[src/rtl/bp_update_scheduler_if.sv]
// Update-port bundle between the branch-resolution requesters, the scheduler and the predictor.
interface bp_update_scheduler_if #(
    parameter int DEPTH = 8,
    parameter int CNT_W = 16
);
    logic                     ex_valid;
    logic [31:0]              ex_pc;
    logic                     ex_taken;
    logic                     ex_mispred;
    logic                     ex_ready;
    logic                     cm_valid;
    logic [31:0]              cm_pc;
    logic                     cm_taken;
    logic                     cm_ready;
    logic                     flush;
    logic                     upd_hold;
    logic                     upd_valid;
    logic [31:0]              upd_pc;
    logic                     upd_taken;
    logic [$clog2(DEPTH):0]   q_count;
    logic [CNT_W-1:0]         mispred_cnt;

    modport master (
        output ex_valid, ex_pc, ex_taken, ex_mispred,
        output cm_valid, cm_pc, cm_taken,
        output flush, upd_hold,
        input  ex_ready, cm_ready, upd_valid, upd_pc, upd_taken, q_count, mispred_cnt
    );

    modport slave (
        input  ex_valid, ex_pc, ex_taken, ex_mispred,
        input  cm_valid, cm_pc, cm_taken,
        input  flush, upd_hold,
        output ex_ready, cm_ready, upd_valid, upd_pc, upd_taken, q_count, mispred_cnt
    );
endinterface

[src/rtl/bp_update_scheduler.sv]
// Arbitrates execute/commit branch-training updates into a FIFO that drains one
// update per cycle into the tournament predictor's single update port.
module bp_update_scheduler #(
    parameter int DEPTH = 8,
    parameter int CNT_W = 16
) (
    input logic                  clk,
    input logic                  rst_n,
    bp_update_scheduler_if.slave bus
);
    localparam int PTR_W  = $clog2(DEPTH);
    localparam int CNT_QW = PTR_W + 1;
    localparam logic [CNT_QW-1:0] FULL_CNT = CNT_QW'(DEPTH);
    localparam logic [CNT_W-1:0]  SAT_CNT  = {CNT_W{1'b1}};

    logic [32:0]        mem_r [DEPTH];
    logic [PTR_W-1:0]   wr_ptr_r;
    logic [PTR_W-1:0]   rd_ptr_r;
    logic [CNT_QW-1:0]  count_r;
    logic               rr_r;
    logic [CNT_W-1:0]   mispred_cnt_r;

    logic               full_s;
    logic               empty_s;
    logic               grant_ex_s;
    logic               grant_cm_s;
    logic               push_s;
    logic               pop_s;
    logic [32:0]        wr_data_s;
    logic [32:0]        head_s;

    assign full_s  = (count_r == FULL_CNT);
    assign empty_s = (count_r == {CNT_QW{1'b0}});
    assign push_s  = grant_ex_s | grant_cm_s;
    assign head_s  = mem_r[rd_ptr_r];

    // Grant selection: mispredict beats round-robin; fullness is the pre-pop value.
    always_comb begin
        grant_ex_s = 1'b0;
        grant_cm_s = 1'b0;
        if (!rst_n || full_s || bus.flush) begin
            grant_ex_s = 1'b0;
            grant_cm_s = 1'b0;
        end else if (bus.ex_valid && bus.ex_mispred) begin
            grant_ex_s = 1'b1;
        end else if (bus.ex_valid && bus.cm_valid) begin
            if (rr_r) begin
                grant_cm_s = 1'b1;
            end else begin
                grant_ex_s = 1'b1;
            end
        end else if (bus.ex_valid) begin
            grant_ex_s = 1'b1;
        end else if (bus.cm_valid) begin
            grant_cm_s = 1'b1;
        end else begin
            grant_ex_s = 1'b0;
            grant_cm_s = 1'b0;
        end
    end

    // Write-data mux and drain condition.
    always_comb begin
        wr_data_s = 33'h0;
        if (grant_ex_s) begin
            wr_data_s = {bus.ex_pc, bus.ex_taken};
        end else begin
            wr_data_s = {bus.cm_pc, bus.cm_taken};
        end
        pop_s = rst_n && !empty_s && !bus.upd_hold && !bus.flush;
    end

    assign bus.ex_ready    = grant_ex_s;
    assign bus.cm_ready    = grant_cm_s;
    assign bus.upd_valid   = pop_s;
    assign bus.upd_pc      = pop_s ? head_s[32:1] : 32'h0;
    assign bus.upd_taken   = pop_s ? head_s[0] : 1'b0;
    assign bus.q_count     = count_r;
    assign bus.mispred_cnt = mispred_cnt_r;

    // FIFO storage, pointers and occupancy; flush empties the queue in one edge.
    always_ff @(posedge clk or negedge rst_n) begin
        if (!rst_n) begin
            for (int i = 0; i < DEPTH; i++) begin
                mem_r[i] <= 33'h0;
            end
            wr_ptr_r <= {PTR_W{1'b0}};
            rd_ptr_r <= {PTR_W{1'b0}};
            count_r  <= {CNT_QW{1'b0}};
        end else if (bus.flush) begin
            wr_ptr_r <= {PTR_W{1'b0}};
            rd_ptr_r <= {PTR_W{1'b0}};
            count_r  <= {CNT_QW{1'b0}};
        end else begin
            if (push_s) begin
                mem_r[wr_ptr_r] <= wr_data_s;
                wr_ptr_r        <= wr_ptr_r + PTR_W'(1'b1);
            end
            if (pop_s) begin
                rd_ptr_r <= rd_ptr_r + PTR_W'(1'b1);
            end
            case ({push_s, pop_s})
                2'b10:   count_r <= count_r + CNT_QW'(1'b1);
                2'b01:   count_r <= count_r - CNT_QW'(1'b1);
                default: count_r <= count_r;
            endcase
        end
    end

    // Round-robin pointer and saturating mispredict counter; both survive flush.
    always_ff @(posedge clk or negedge rst_n) begin
        if (!rst_n) begin
            rr_r          <= 1'b0;
            mispred_cnt_r <= {CNT_W{1'b0}};
        end else begin
            if (grant_ex_s) begin
                rr_r <= 1'b1;
            end else if (grant_cm_s) begin
                rr_r <= 1'b0;
            end else begin
                rr_r <= rr_r;
            end
            if (grant_ex_s && bus.ex_mispred && (mispred_cnt_r != SAT_CNT)) begin
                mispred_cnt_r <= mispred_cnt_r + CNT_W'(1'b1);
            end else begin
                mispred_cnt_r <= mispred_cnt_r;
            end
        end
    end
endmodule

[src/flat_wrapper.sv]
// flat-port wrapper written by rule: the top's interface ports become plain ports
module bp_update_scheduler_flat 
#(
    parameter int DEPTH = 8,
    parameter int CNT_W = 16
)
  (clk, rst_n, bus_ex_valid, bus_ex_pc, bus_ex_taken, bus_ex_mispred, bus_cm_valid, bus_cm_pc, bus_cm_taken, bus_flush, bus_upd_hold, bus_ex_ready, bus_cm_ready, bus_upd_valid, bus_upd_pc, bus_upd_taken, bus_q_count, bus_mispred_cnt);
  bp_update_scheduler_if #(.DEPTH(DEPTH), .CNT_W(CNT_W)) bus_i ();
  input logic clk;
  input logic rst_n;
  input wire logic [$bits(bus_i.ex_valid)-1:0] bus_ex_valid;
  input wire logic [$bits(bus_i.ex_pc)-1:0] bus_ex_pc;
  input wire logic [$bits(bus_i.ex_taken)-1:0] bus_ex_taken;
  input wire logic [$bits(bus_i.ex_mispred)-1:0] bus_ex_mispred;
  input wire logic [$bits(bus_i.cm_valid)-1:0] bus_cm_valid;
  input wire logic [$bits(bus_i.cm_pc)-1:0] bus_cm_pc;
  input wire logic [$bits(bus_i.cm_taken)-1:0] bus_cm_taken;
  input wire logic [$bits(bus_i.flush)-1:0] bus_flush;
  input wire logic [$bits(bus_i.upd_hold)-1:0] bus_upd_hold;
  output wire logic [$bits(bus_i.ex_ready)-1:0] bus_ex_ready;
  output wire logic [$bits(bus_i.cm_ready)-1:0] bus_cm_ready;
  output wire logic [$bits(bus_i.upd_valid)-1:0] bus_upd_valid;
  output wire logic [$bits(bus_i.upd_pc)-1:0] bus_upd_pc;
  output wire logic [$bits(bus_i.upd_taken)-1:0] bus_upd_taken;
  output wire logic [$bits(bus_i.q_count)-1:0] bus_q_count;
  output wire logic [$bits(bus_i.mispred_cnt)-1:0] bus_mispred_cnt;
  assign bus_i.ex_valid = bus_ex_valid;
  assign bus_i.ex_pc = bus_ex_pc;
  assign bus_i.ex_taken = bus_ex_taken;
  assign bus_i.ex_mispred = bus_ex_mispred;
  assign bus_i.cm_valid = bus_cm_valid;
  assign bus_i.cm_pc = bus_cm_pc;
  assign bus_i.cm_taken = bus_cm_taken;
  assign bus_i.flush = bus_flush;
  assign bus_i.upd_hold = bus_upd_hold;
  assign bus_ex_ready = bus_i.ex_ready;
  assign bus_cm_ready = bus_i.cm_ready;
  assign bus_upd_valid = bus_i.upd_valid;
  assign bus_upd_pc = bus_i.upd_pc;
  assign bus_upd_taken = bus_i.upd_taken;
  assign bus_q_count = bus_i.q_count;
  assign bus_mispred_cnt = bus_i.mispred_cnt;
  bp_update_scheduler #(.DEPTH(DEPTH), .CNT_W(CNT_W)) u_core (.clk(clk), .rst_n(rst_n), .bus(bus_i));
endmodule
[config.mk]
export PLATFORM = asap7
export DESIGN_NAME = bp_update_scheduler_flat
export DESIGN_NICKNAME = d
export VERILOG_FILES = /design/src/rtl/bp_update_scheduler_if.sv /design/src/rtl/bp_update_scheduler.sv /design/src/flat_wrapper.sv
export SDC_FILE = /design/constraint.sdc
export NUM_CORES = 1
export LEC_CHECK = 0
export BUFFER_PORTS_ARGS = -buffer_cell BUFx3_ASAP7_75t_R
export CORE_MARGIN = 1
export CORE_UTILIZATION = 43
export CORNER = BC
export CTS_CLUSTER_DIAMETER = 30
export DETAILED_ROUTE_END_ITERATION = 6
export SLEW_MARGIN = 0
export SYNTH_ARGS = -nofsm -noshare
export SYNTH_HDL_FRONTEND = slang
export SYNTH_SLANG_ARGS = --single-unit
[constraint.sdc]
# times in ps, capacitances in fF
create_clock -name clk -period 400 [get_ports clk]
set_clock_uncertainty 10 [all_clocks]
set_input_delay 0 -clock clk [delete_from_list [all_inputs] [get_ports clk]]
set_output_delay 0 -clock clk [all_outputs]
set_load 0.5 [all_outputs]
## Yosys cells after proc, flatten, opt, wreduce, memory -nomap -nowiden

Index checks and enable logic that the tools add are counted.
Widths: inputs -> output; s select.

| operators by class | value |
|---|---|
| add/sub/neg operators | 5 |
| $lt $le $gt $ge | 3 |
| equality and inequality tests | 4 |
| multiplexer cells | 28 |
| bitwise logic cells | 4 |
| reduce and logical (&&, ||, !) cells | 20 |

Operator list:

| kind | count |
|---|---|
| $bwmux 264 | 1 |
| $mux 33 | 4 |
| $bmux 33 s3 | 1 |
| $demux 33 s3 | 1 |
| $mux 32 | 1 |
| $add 16x1->16 const B | 1 |
| $ne 16x16->1 const B | 1 |
| $mux 1 | 14 |
| $mux 3 | 4 |
| $ge 4x4->1 const B | 2 |
| $logic_and 1x1->1 | 8 |
| $not 3->4 | 2 |
| $pmux 4 s2 | 1 |
| $add 3x1->3 const B | 2 |
| $reduce_bool 2->1 | 3 |
| $add 4x1->4 const B | 1 |
| $eq 4x4->1 const B | 1 |
| $logic_not 1->1 | 4 |
| $logic_not 4->1 | 1 |
| $lt 4x1->1 const B | 1 |
| $mux 4 | 1 |
| $sub 4x1->4 const B | 1 |
| $reduce_bool 3->1 | 1 |
| $eq 2x1->1 const B | 1 |
| other kinds (5) | 6 |

| storage, ports and cells | value |
|---|---|
| register bits | 291 |
| input port bits | 73 |
| output and inout bits | 56 |
| logic and storage cells | 77 |

## Depth between registers and ports, before layout

Gate-level depths: netlist of the first run.

| depth | value |
|---|---|
| depth in word-level cells | 9 |
| gate-level depth with buffers | 11 |
| gate-level depth less buffers | 8 |

## Least setup slack after synthesis of the first run

Ideal clock, no wire load.

| timing | value |
|---|---|
| path kind | flip-flop to flip-flop |
| start | register u_core.count_r[2], in the netlist u_core.bus.q_count[2] |
| end | register u_core.count_r[2], in the netlist u_core.bus.q_count[2] |
| library setup time | 6.0 ps |
| data arrival time | 275.2 ps |
| data required time | 384.0 ps |
| slack | 108.8 ps |
| stages on the path, launching flop included | 12 |
| path buffers | 3 |
| period minus slack after synthesis | 291.2 ps |
| cells stage by stage | DFFASRHQNx1 BUFx6f AND4x1 OR4x1 INVx1 BUFx2 BUFx2 AND2x2 FAx1 AND3x1 AO32x1 OR4x1 |

| on the way | value |
|---|---|
| word-level cells in the longest chain between the ends | 8 |
| elaborated cells on any way between the ends | 18 |
| those cells by class | add/sub (2); eq/ne (3); mux (4); bitwise (1); reduce/logical (8) |

RTL lines:

| what | line | RTL |
|---|---|---|
| from (decl) | bp_update_scheduler.sv:19 | `logic [CNT_QW-1:0] count_r;` |
| from (signal assigned) | bp_update_scheduler.sv:89 | `count_r <= {CNT_QW{1'b0}};` |
| from (signal assigned) | bp_update_scheduler.sv:93 | `count_r <= {CNT_QW{1'b0}};` |
| from (signal assigned) | bp_update_scheduler.sv:103 | `2'b10: count_r <= count_r + CNT_QW'(1'b1);` |
| $logic_not 4->1 (*) | bp_update_scheduler.sv:33 | `assign empty_s = (count_r == {CNT_QW{1'b0}});` |
| $logic_not 1->1 (*) | bp_update_scheduler.sv:70 | `pop_s = rst_n && !empty_s && !bus.upd_hold && !bus.flush;` |
| $logic_and 1x1->1 (*) (3 in a row) | bp_update_scheduler.sv:70 |  |
| net bus_upd_valid | flat_wrapper.sv:22 | `output wire logic [$bits(bus_i.upd_valid)-1:0] bus_upd_valid;` |
| $eq 2x1->1 / $eq 2x2->1 (equally long branches) | bp_update_scheduler.sv:102 | `case ({push_s, pop_s})` |
| $pmux 4 s2 | bp_update_scheduler.sv:102 |  |
| $mux 4 | bp_update_scheduler.sv:90 | `end else if (bus.flush) begin` |

Mark *: on every way through the listed nets, which the timed path passes. The rest lies on a longest branch.
A chain may end at the register's enable or synchronous reset.

## Final worst setup path of the first run

| timing | value |
|---|---|
| start | register u_core.count_r[0], in the netlist u_core.bus.q_count[0] |
| end | register u_core.mem_r[220] (netlist name) |

| on the way | value |
|---|---|
| word-level cells in the longest chain between the ends | 6 |
| elaborated cells on any way between the ends | 9 |
| those cells by class | eq/ne (1); mux (4); bitwise (1); reduce/logical (3) |

RTL lines:

| what | line | RTL |
|---|---|---|
| $eq 4x4->1 (*) | bp_update_scheduler.sv:32 | `assign full_s = (count_r == FULL_CNT);` |
| $logic_or 1x1->1 (*) (2 in a row) | bp_update_scheduler.sv:41 | `if (!rst_n \|\| full_s \|\| bus.flush) begin` |
| $mux 1 | bp_update_scheduler.sv:41 |  |
| $mux 33 / $or 1x1->1 (equally long branches) | bp_update_scheduler.sv:65, bp_update_scheduler.sv:34 |  |
| $bwmux 264 / $reduce_and 2->1 (equally long branches) | -- |  |
| to (signal, indexed assignment) | bp_update_scheduler.sv:96 | `mem_r[wr_ptr_r] <= wr_data_s;` |
| to (decl) | bp_update_scheduler.sv:16 | `logic [32:0] mem_r [DEPTH];` |

Every way passes the cells marked *; elsewhere a longest branch is shown, timed or not.

==> metrics.cfg, run 1 <==
[status]
run_status = finished, final reports clean

[synth]
synth_flop_cell = DFFASRHQNx1
synthCells = 1651
synth_commonest_cells = NAND2x1, DFFASRHQNx1, OA21x2
ys_warn_count = 1
synth_area_um2 = 232
yosysTopAreaCell = DFFASRHQNx1
yosys_register_bits = 291
ys_seq_area_share_pct = 47.5
syn_avg_cell_area_um2 = 0.141
post-synth-top-count-cell = NAND2x1
async_reset_ff_share_pct = 100
synthTopCellsByArea = DFFASRHQNx1, NAND2x1, OA21x2
synth_top_area_share_pct = 47.5
synth.distinct_cells = 34

[global_routing]
grt_start_max_net_pins = 103
grt_usage_pct = 10.1
grt_overflow = 0
grt_pass1_vias = 15700
grt_pass1_wl_um = 8410

[cts]
cts_hold_buf = 264
cts_tree = built
numCtsBuffers = 17
clock_path_buffers = 3
path_clk_slew_ps = 14
htree_levels = 1
postCtsSetupBuffers = 0
worst_skew_pair.late_latency_ps = 67
cts_resized = 0
cts_root_buf = BUFx8
clock_sinks = 291

[place]
placed_area_um2 = 255
gp_congestion = 0.548
dp_slack_ps = 100
place_inst = 2148
place_hpwl_um = 3190
io_buffer_count = 128

[critical_path]
path_class = reg -> reg
rrSetupSlack_ps = 61
end_kind = flop
crit_arrival_ps = 379
crit_required_ps = 440
path_max_fanout = 37
start_kind = flop

[finish]
drive_gt1_share_pct = 40.9
fin_cells = 2440
final_cell_area_um2 = 281
area_delta_synth_final_pct = 20.9
diodes = 0
fillers = 2828
post-route-util_pct = 52.8
nets = 2335

[detailed_routing]
drc_errors = 0
ant_nets = 0
vias_per_cell = 7.16
drtPass1Iterations = 4
m2Wirelength_um = 2080
detail_route.wl_per_cell_um = 2.21
drt_iter0_drc = 300
via_count = 17500
wl_m4_um = 447
m3_length_um = 2740
wl_um = 5400

[floorplanning]
die_y_um = 25.2
io_pins = 129
die_w_um = 25.2
start_util_pct = 43.7
rows = 85
fp.dieArea_um2 = 637
core-area_um2 = 532

[sta]
layout_setup_ws_ps = 60.9
rsz0062_at_grt = false
fin_setup_tns_ps = 0
worstMarginPinSlew_ps = 282
whs_ps = 4.50
hold_violations = 0
slew_violations = 0
period_needed_ps = 339
finalSetupViolCount = 0
max_freq_ghz = 2.95
relSlewSlack_pct = 11.8
fin_crit_sh_pct = 84.8

[pwr]
vdd_drop_max_mv = 4.10
leakage_nw = 166
power_density_nw_per_um2 = 9710
power_mw = 2.73

[worst_hold_path]
worstHoldPathType = in -> reg

[job]
maxCapViolCount = 0

where the power goes:
group          internal (mW)  total (mW)  switching, mW  leakage [nW]
logic                  0.389       0.662          0.273           123
registers               1.16        1.27          0.116          36.5
clock network          0.398       0.792          0.394          5.88
logic make-up (layout without fill, tap and decap cells):
kind of cell	count (synthesis)	in the layout	synth area share, %
buf+inv	295	624	7.60
compound gates	445	445	20.6
fa+ha+maj	1	1	0.0879
other cells	1	291	0.0188
simple gates	600	600	23.0
xor+xnor	18	18	1.24
flops	291	291	47.5
area by class of cell:
class	count	area, um2	share of cell area [%]
Tie cell	291	12.7	4.53
Tap cell	170	4.96	1.77
Sequential cell	291	110	39.3
Clock buffer	21	5.57	1.98
Timing Repair Buffer	432	35.1	12.5
Multi-Input combinational cell	1064	104	37.2
Clock inverter	7	0.554	0.197
Inverter	164	7.17	2.55
critical path, cell delays in order, from the launching register on:
cell	delay (ps)
DFFASRHQNx1	55
AND3x2	31
AOI211x1	22
BUFx6f	29
NAND2x2	62
AO21x2	30
BUFx2	13
BUFx2	19
OA21x2	19
BUFx2	12
state kept, by name, summed over array words and instances (netlist names):
signal and count:
u_core.bus.mispred_cnt 16, u_core.rd_ptr_r 3, u_core.wr_ptr_r 3, u_core.mem_r 264
u_core.rr_r 1, u_core.bus.q_count 4
layout by cell type, fill, tap and decap left out, types with 6 or more instances in the layout:
cell type / n
BUFx3: 148
OR2x2: 6
BUFx6f: 19
DFFASRHQNx1: 291
BUFx16f: 14
AND3x1: 71
XNOR2x2: 18
OA21x2: 266
AO21x2: 28
OR4x1: 14
BUFx2: 266
NAND2x1: 400
OA211x2: 132
OR5x2: 6
AO21x1: 7
TIEHIx1: 291
AND2x2: 6
INVx1: 164
OR3x1: 81
worst paths after layout:
path,to,startpoint,cells past startpoint
max in group asynchronous,u_core.mem_r[20],rst_n,9
worst min-delay path,u_core.bus.mispred_cnt[0],bus_ex_mispred,6
worst max-delay path,u_core.mem_r[220],u_core.bus.q_count[0],9
worst min register to register,u_core.bus.mispred_cnt[15],u_core.bus.mispred_cnt[15],1
min in group asynchronous,u_core.mem_r[175],rst_n,8
worst max register to register,u_core.mem_r[220],u_core.bus.q_count[0],9
metal layers:
| metal | vias up | part of all wire, % | GRT usage (%) |
|---|---|---|---|
| M6 | 0 | 0 | 0 |
| M1 | 6398 | - | - |
| M4 | 135 | 8.3 | 1.48 |
| M5 | 0 | 2.3 | 1.77 |
| M2 | 9970 | 39 | 24.4 |
| M7 | - | 0 | 0 |
| M3 | 961 | 51 | 21.4 |
Note: power is estimated with default switching activity, not from simulation.
==> inputs of run 2 (changes only) <==
==> constraint.sdc (replaced) <==
# times in ps, capacitances in fF
create_clock -name clk -period 325 [get_ports clk]
set_clock_uncertainty 10 [all_clocks]
set_input_delay 0 -clock clk [delete_from_list [all_inputs] [get_ports clk]]
set_output_delay 0 -clock clk [all_outputs]
set_load 0.5 [all_outputs]
==> metrics.cfg, run 2 (synthesis results as in run 1) <==
[status]
run_status = finished with violations
violations = slew limit

[pwr]
power_density_nw_per_um2 = 12000  ; +23%
vdd_drop_max_mv = 4.48  ; +9.2%
leakage_nw = 170  ; +2.5%

[floorplanning]
fp.dieArea_um2 = 637  ; unchanged
die_y_um = 25.2  ; unchanged
die_w_um = 25.2  ; unchanged
io_pins = 129  ; unchanged
core-area_um2 = 532  ; unchanged
rows = 85  ; unchanged
start_util_pct = 43.7  ; unchanged

[finish]
diodes = 0  ; unchanged
largest_reg_flops = 264  ; unchanged
fin_cells = 2464  ; +0.98%
layout_common_cells = NAND2x1, DFFASRHQNx1, TIEHIx1, BUFx2, OA21x2
drive_gt1_share_pct = 41.5  ; +0.66 points
top_register = u_core.mem_r
final_common_cell = NAND2x1
nets = 2359  ; +1.0%
final_cell_area_um2 = 284  ; +0.98%
fillers = 2853  ; +0.88%
area_delta_synth_final_pct = 22.1

[sta]
relSlewSlack_pct = -4.65  ; -16 points
rsz0062_at_grt = false
layout_setup_ws_ps = 16.2  ; -44.7 ps
period_needed_ps = 309
max_freq_ghz = 3.24
finalSetupViolCount = 0  ; unchanged
fin_setup_tns_ps = 0  ; unchanged
fin_crit_sh_pct = 95.0
slew_violations = 24  ; +24
worstMarginPinSlew_ps = 335  ; +52.7 ps
hold_violations = 0  ; unchanged

[place]
placed_area_um2 = 256  ; +0.25%
dp_slack_ps = 36.6  ; -63.6 ps
place_inst = 2152  ; +0.19%
gp_congestion = 0.539  ; -1.8%
place_hpwl_um = 3160  ; -0.78%
io_buffer_count = 128  ; unchanged

[detailed_routing]
via_count = 17500  ; +0.48%
vias_per_cell = 7.12  ; -0.50%
detail_route.wl_per_cell_um = 2.19  ; -1.2%
wl_m4_um = 452  ; +1.1%
drt_iter0_drc = 357  ; +19%
m3_length_um = 2660  ; -3.0%
ant_nets = 0  ; unchanged
drc_errors = 0  ; unchanged
m2Wirelength_um = 2140  ; +2.7%
wl_um = 5390  ; -0.26%
drtPass1Iterations = 4  ; unchanged

[critical_path]
start_kind = flop
end_kind = primary output
rrSetupSlack_ps = 17  ; -44 ps
crit_required_ps = 315  ; -125 ps
path_max_fanout = 120  ; +220%
crit_arrival_ps = 299  ; -80 ps
path_class = reg -> out

[global_routing]
grt_overflow = 0  ; unchanged
grt_start_max_net_pins = 123  ; +19%
grt_usage_pct = 10.1  ; -0.024 points
grt_pass1_vias = 15800  ; +0.49%
grt_pass1_wl_um = 8420  ; about the same

[job]
maxCapViolCount = 0  ; unchanged

[cts]
htree_levels = 1  ; unchanged
worst_skew_pair.late_latency_ps = 70  ; +2 ps
path_clk_slew_ps = 14  ; about the same
cts_tree = built
clock_sinks = 291  ; unchanged
numCtsBuffers = 17  ; unchanged
clock_path_buffers = 3  ; unchanged
cts_root_buf = BUFx8

[worst_hold_path]
worstHoldPathType = in -> reg

## run 2: cell count changes in the layout (fill, tap and decap cells not counted), moves of 2 or more
| cell | before | now |
|---|---|---|
| INVx3 | 5 | 2 |
| BUFx3 | 148 | 158 |
| BUFx8 | 4 | 6 |
| BUFx2 | 266 | 279 |
## run 2: critical path: stages (launching register included)
cell,delay [ps]
DFFASRHQNx1,60
BUFx24,32
OA211x2,49
OR3x1,21
AND3x1,13
BUFx3,12
## run 2: final cells by class
class	count	area (um2)	share of cell area, %
Sequential cell	291	110	38.9
Multi-Input combinational cell	1064	104	36.8
Timing Repair Buffer	456	37.4	13.2
Tie cell	291	12.7	4.49
Inverter	164	7.17	2.53
Clock buffer	25	6.23	2.20
Tap cell	170	4.96	1.75
Clock inverter	3	0.292	0.103
## run 2: routing by layer
layer / vias up / GRT usage, %
M1: 6446 / -
M6: 0 / 0
M3: 950 / 20.6
M2: 10000 / 25.3
M4: 121 / 1.40
M5: 2 / 1.81
M7: - / 0
## run 2: final timing paths
kind | endpoint | from | depth (start not counted)
min in group asynchronous | u_core.mem_r[107] | rst_n | 7
min reg2reg | u_core.bus.mispred_cnt[15] | u_core.bus.mispred_cnt[15] | 1
max reg2reg | u_core.bus.mispred_cnt[12] | u_core.bus.q_count[2] | 8
max | bus_upd_pc[9] | u_core.rd_ptr_r[0] | 5
min | u_core.mem_r[210] | bus_cm_pc[11] | 7
max in group asynchronous | u_core.mem_r[52] | rst_n | 9
## run 2: repair_timing
| item | CTS | global route |
|---|---|---|
| setup buffers | 0 | 8 |
| hold buffers | 276 | 0 |
| pin swaps | 0 | 3 |
| endpoints found under the hold margin | 493 | 0 |
| resized for setup | 2 | 2 |
| endpoints found under the setup margin | 28 | 27 |
## run 2: power breakdown
group / total [mW] / internal [mW] / switching [mW]
clock network: 1.02 / 0.537 / 0.481
logic: 0.816 / 0.477 / 0.339
registers: 1.57 / 1.42 / 0.141
total: 3.40 / 2.44 / 0.961
## run 2: metrics by stage
step                hold WS (ps)  util [%]  power (mW)
floorplan                  -26.9         -        2.18
global placement           -4.28      48.2        2.31
detailed placement         -5.11      48.2        2.31
CTS                        0.897      53.2        3.40
global route                4.97      53.3        3.50
finish                      5.32      53.3        3.40
==> inputs of run 3 (changes only) <==
--- a/config.mk
+++ b/config.mk
@@ -5,6 +5,7 @@
 export SDC_FILE = /design/constraint.sdc
 export NUM_CORES = 1
 export LEC_CHECK = 0
+export ABC_AREA = 1
 export BUFFER_PORTS_ARGS = -buffer_cell BUFx3_ASAP7_75t_R
 export CORE_MARGIN = 1
 export CORE_UTILIZATION = 43
==> metrics.cfg, run 3 <==
[status]
run_status = finished with violations
violations = hold timing, slew limit

[critical_path]
worstSetupStartpoint = u_core.rd_ptr_r[1]
rrSetupSlack_ps = 13  ; -4 ps
critPathMaxStageDelay_ps = 52  ; -8 ps
start_kind = flop
path_max_fanout = 23  ; -81%
reg2reg_from = u_core.bus.q_count[0]
path_class = reg -> out
path_cells = INVx2 -> BUFx6f -> AO21x1 -> AO21x1 -> OA21x2 -> OA21x2 -> AOI221x1 -> BUFx3
slowest_stage = DFFASRHQNx1
end_kind = primary output
rr_worst_depth = 12  ; +4
endpoint = bus_upd_pc[6]
crit_arrival_ps = 303  ; +4 ps
r2r_end = u_core.mem_r[114]
crit_required_ps = 315  ; about the same

[job]
maxCapViolCount = 0  ; unchanged

[detailed_routing]
drc_errors = 0  ; unchanged
ant_nets = 0  ; unchanged
drt_iter0_drc = 363  ; +1.7%
via_count = 16700  ; -5.0%
detail_route.wl_per_cell_um = 2.21  ; +0.97%
m3_length_um = 2640  ; -0.94%
drtPass1Iterations = 4  ; unchanged
vias_per_cell = 7.06  ; -0.93%
wl_um = 5220  ; -3.2%
m2Wirelength_um = 2030  ; -5.0%
wl_m4_um = 443  ; -2.0%

[synth]
ys_seq_area_share_pct = 48.9  ; +1.4 points
synth_top_area_share_pct = 48.9  ; +1.4 points
async_reset_ff_share_pct = 100  ; unchanged
synthTopCellsByArea = DFFASRHQNx1, AO21x1, NOR2x1
synth_flop_cell = DFFASRHQNx1
post-synth-top-count-cell = AO21x1
synth_area_um2 = 226  ; -2.8%
yosysTopAreaCell = DFFASRHQNx1
synth.distinct_cells = 35  ; +2.9%
syn_avg_cell_area_um2 = 0.147  ; +4.3%
synth_commonest_cells = AO21x1, DFFASRHQNx1, NOR2x1
synthCells = 1538  ; -6.8%
ys_warn_count = 1  ; unchanged
yosys_register_bits = 291  ; unchanged

[global_routing]
grt_pass1_wl_um = 8210  ; -2.6%
grt_usage_pct = 10.1  ; +0.067 points
grt_overflow = 0  ; unchanged
grt_pass1_vias = 15400  ; -2.8%
grt_start_max_net_pins = 127  ; +3.3%

[floorplanning]
core-area_um2 = 518  ; -2.6%
io_pins = 129  ; unchanged
rows = 84  ; -1.2%
start_util_pct = 43.6  ; -0.13 points
die_y_um = 24.9  ; -1.3%
fp.dieArea_um2 = 620  ; -2.6%
die_w_um = 24.9  ; -1.3%

[cts]
clock_sinks = 291  ; unchanged
htree_levels = 1  ; unchanged
cts_tree = built
path_clk_slew_ps = 20  ; +6 ps
cts_root_buf = BUFx8
worst_skew_pair.late_latency_ps = 70  ; about the same
clock_path_buffers = 3  ; unchanged
postCtsSetupBuffers = 0  ; unchanged
numCtsBuffers = 18  ; +1

[finish]
largest_reg_flops = 264  ; unchanged
final_common_cell = AO21x1
area_delta_synth_final_pct = 22.8
nets = 2261  ; -4.2%
post-route-util_pct = 53.5  ; +0.18 points
fin_cells = 2362  ; -4.1%
top_register = u_core.mem_r
regArea_um2 = 110  ; unchanged
final_cell_area_um2 = 277  ; -2.2%
fillers = 2700  ; -5.4%
drive_gt1_share_pct = 33.7  ; -7.8 points
diodes = 0  ; unchanged
layout_common_cells = AO21x1, DFFASRHQNx1, TIEHIx1, BUFx2, NOR2x1
multi_input_area_um2 = 99.9  ; -4.4%

[sta]
finalSetupViolCount = 0  ; unchanged
worstMarginPinSlew_ps = 488  ; +154 ps
fin_crit_sh_pct = 96.3  ; +1.2 points
layout_setup_ws_ps = 12.1  ; -4.05 ps
rsz0062_at_grt = false
period_needed_ps = 313  ; +4.05 ps
slew_violations = 191  ; +700%
whs_ps = -0.602  ; -5.92 ps
fin_setup_tns_ps = 0  ; unchanged
max_freq_ghz = 3.20  ; -1.3%
relSlewSlack_pct = -52.6  ; -48 points
hold_violations = 3  ; +3

[place]
placed_area_um2 = 250  ; -2.5%
gp_congestion = 0.547  ; +1.6%
place_inst = 2059  ; -4.3%
place_hpwl_um = 3100  ; -2.0%
dp_slack_ps = 47.3  ; +10.7 ps
io_buffer_count = 128  ; unchanged

[pwr]
vdd_drop_max_mv = 5.06  ; +13%
power_mw = 4.32  ; +27%
leakage_nw = 146  ; -14%
power_density_nw_per_um2 = 15600  ; +30%

[worst_hold_path]
worstHoldPathType = in -> reg
min_from = bus_cm_pc[22]

run 3: changes by cell type after synthesis, moves of 32 or more:
cell      delta
AO21x1     +345
INVx1       -60
OR3x1       -80
AOI221x1    +32
NOR2x1     +246
AND3x1      -63
OA21x2      -68
NAND2x1    -320
OA211x2    -130
BUFx2       -35
run 3: logic make-up after synthesis:
| group | Yosys count | share of synthesized area, % |
|---|---|---|
| compound gates | 646 | 28.8 |
| xor+xnor | 12 | 0.853 |
| fa+ha+maj | 1 | 0.0904 |
| buf+inv | 227 | 6.91 |
| flops | 291 | 48.9 |
| other cells | 1 | 0.0194 |
| simple gates | 360 | 14.4 |
run 3: timing repair:
action	4_1_cts	5_1_grt
gates resized for setup	0	3
setup endpoints to repair	0	13
hold endpoints to repair	456	0
hold buffers	276	0
run 3: how the worst min path moves through the flow:
| stage | to | slack, ps | depth (start not counted) |
|---|---|---|---|
| 2_1_floorplan | u_core.bus.mispred_cnt[0] | -27 | 0 |
| 3_3_place_gp | u_core.mem_r[77] | -8 | 1 |
| 3_5_place_dp | u_core.mem_r[110] | -9 | 1 |
| 4_1_cts | u_core.mem_r[81] | 0.2 | 8 |
| 5_1_grt | u_core.mem_r[78] | 1 | 8 |
| 6_report | u_core.mem_r[23] | -0.6 | 8 |
run 3: cell type report:
type / instances / area share (%)
multi-input cells: 1019 / 36.0
well taps: 168 / 1.77
inverters: 115 / 1.90
tie cells: 291 / 4.59
clock buffers: 24 / 2.37
repair buffers: 451 / 13.3
flip-flops and latches: 291 / 39.8
clock inverters: 3 / 0.279
run 3: per-layer routing:
layer / GRT usage [%] / vias to the layer above / part of all wire, %
M5: 1.53 / 0 / 2.0
M6: 0 / 0 / 0
M1: - / 6139 / -
M3: 21.2 / 857 / 51
M7: 0 / - / 0
M2: 25.0 / 9557 / 39
M4: 1.65 / 112 / 8.5
run 3: power by group:
group / switching [mW] / total [mW] / internal (mW)
logic: 0.578 / 1.39 / 0.810
registers: 0.228 / 1.86 / 1.63
clock network: 0.495 / 1.07 / 0.579
total: 1.30 / 4.32 / 3.02
run 3: critical path: cells and delay by family, from the launching register on:
kind / cells / cell delay (ps)
buffers and inverters: 3 / 91
AO/OA/AOI/OAI: 5 / 77
flip-flops: 1 / 52
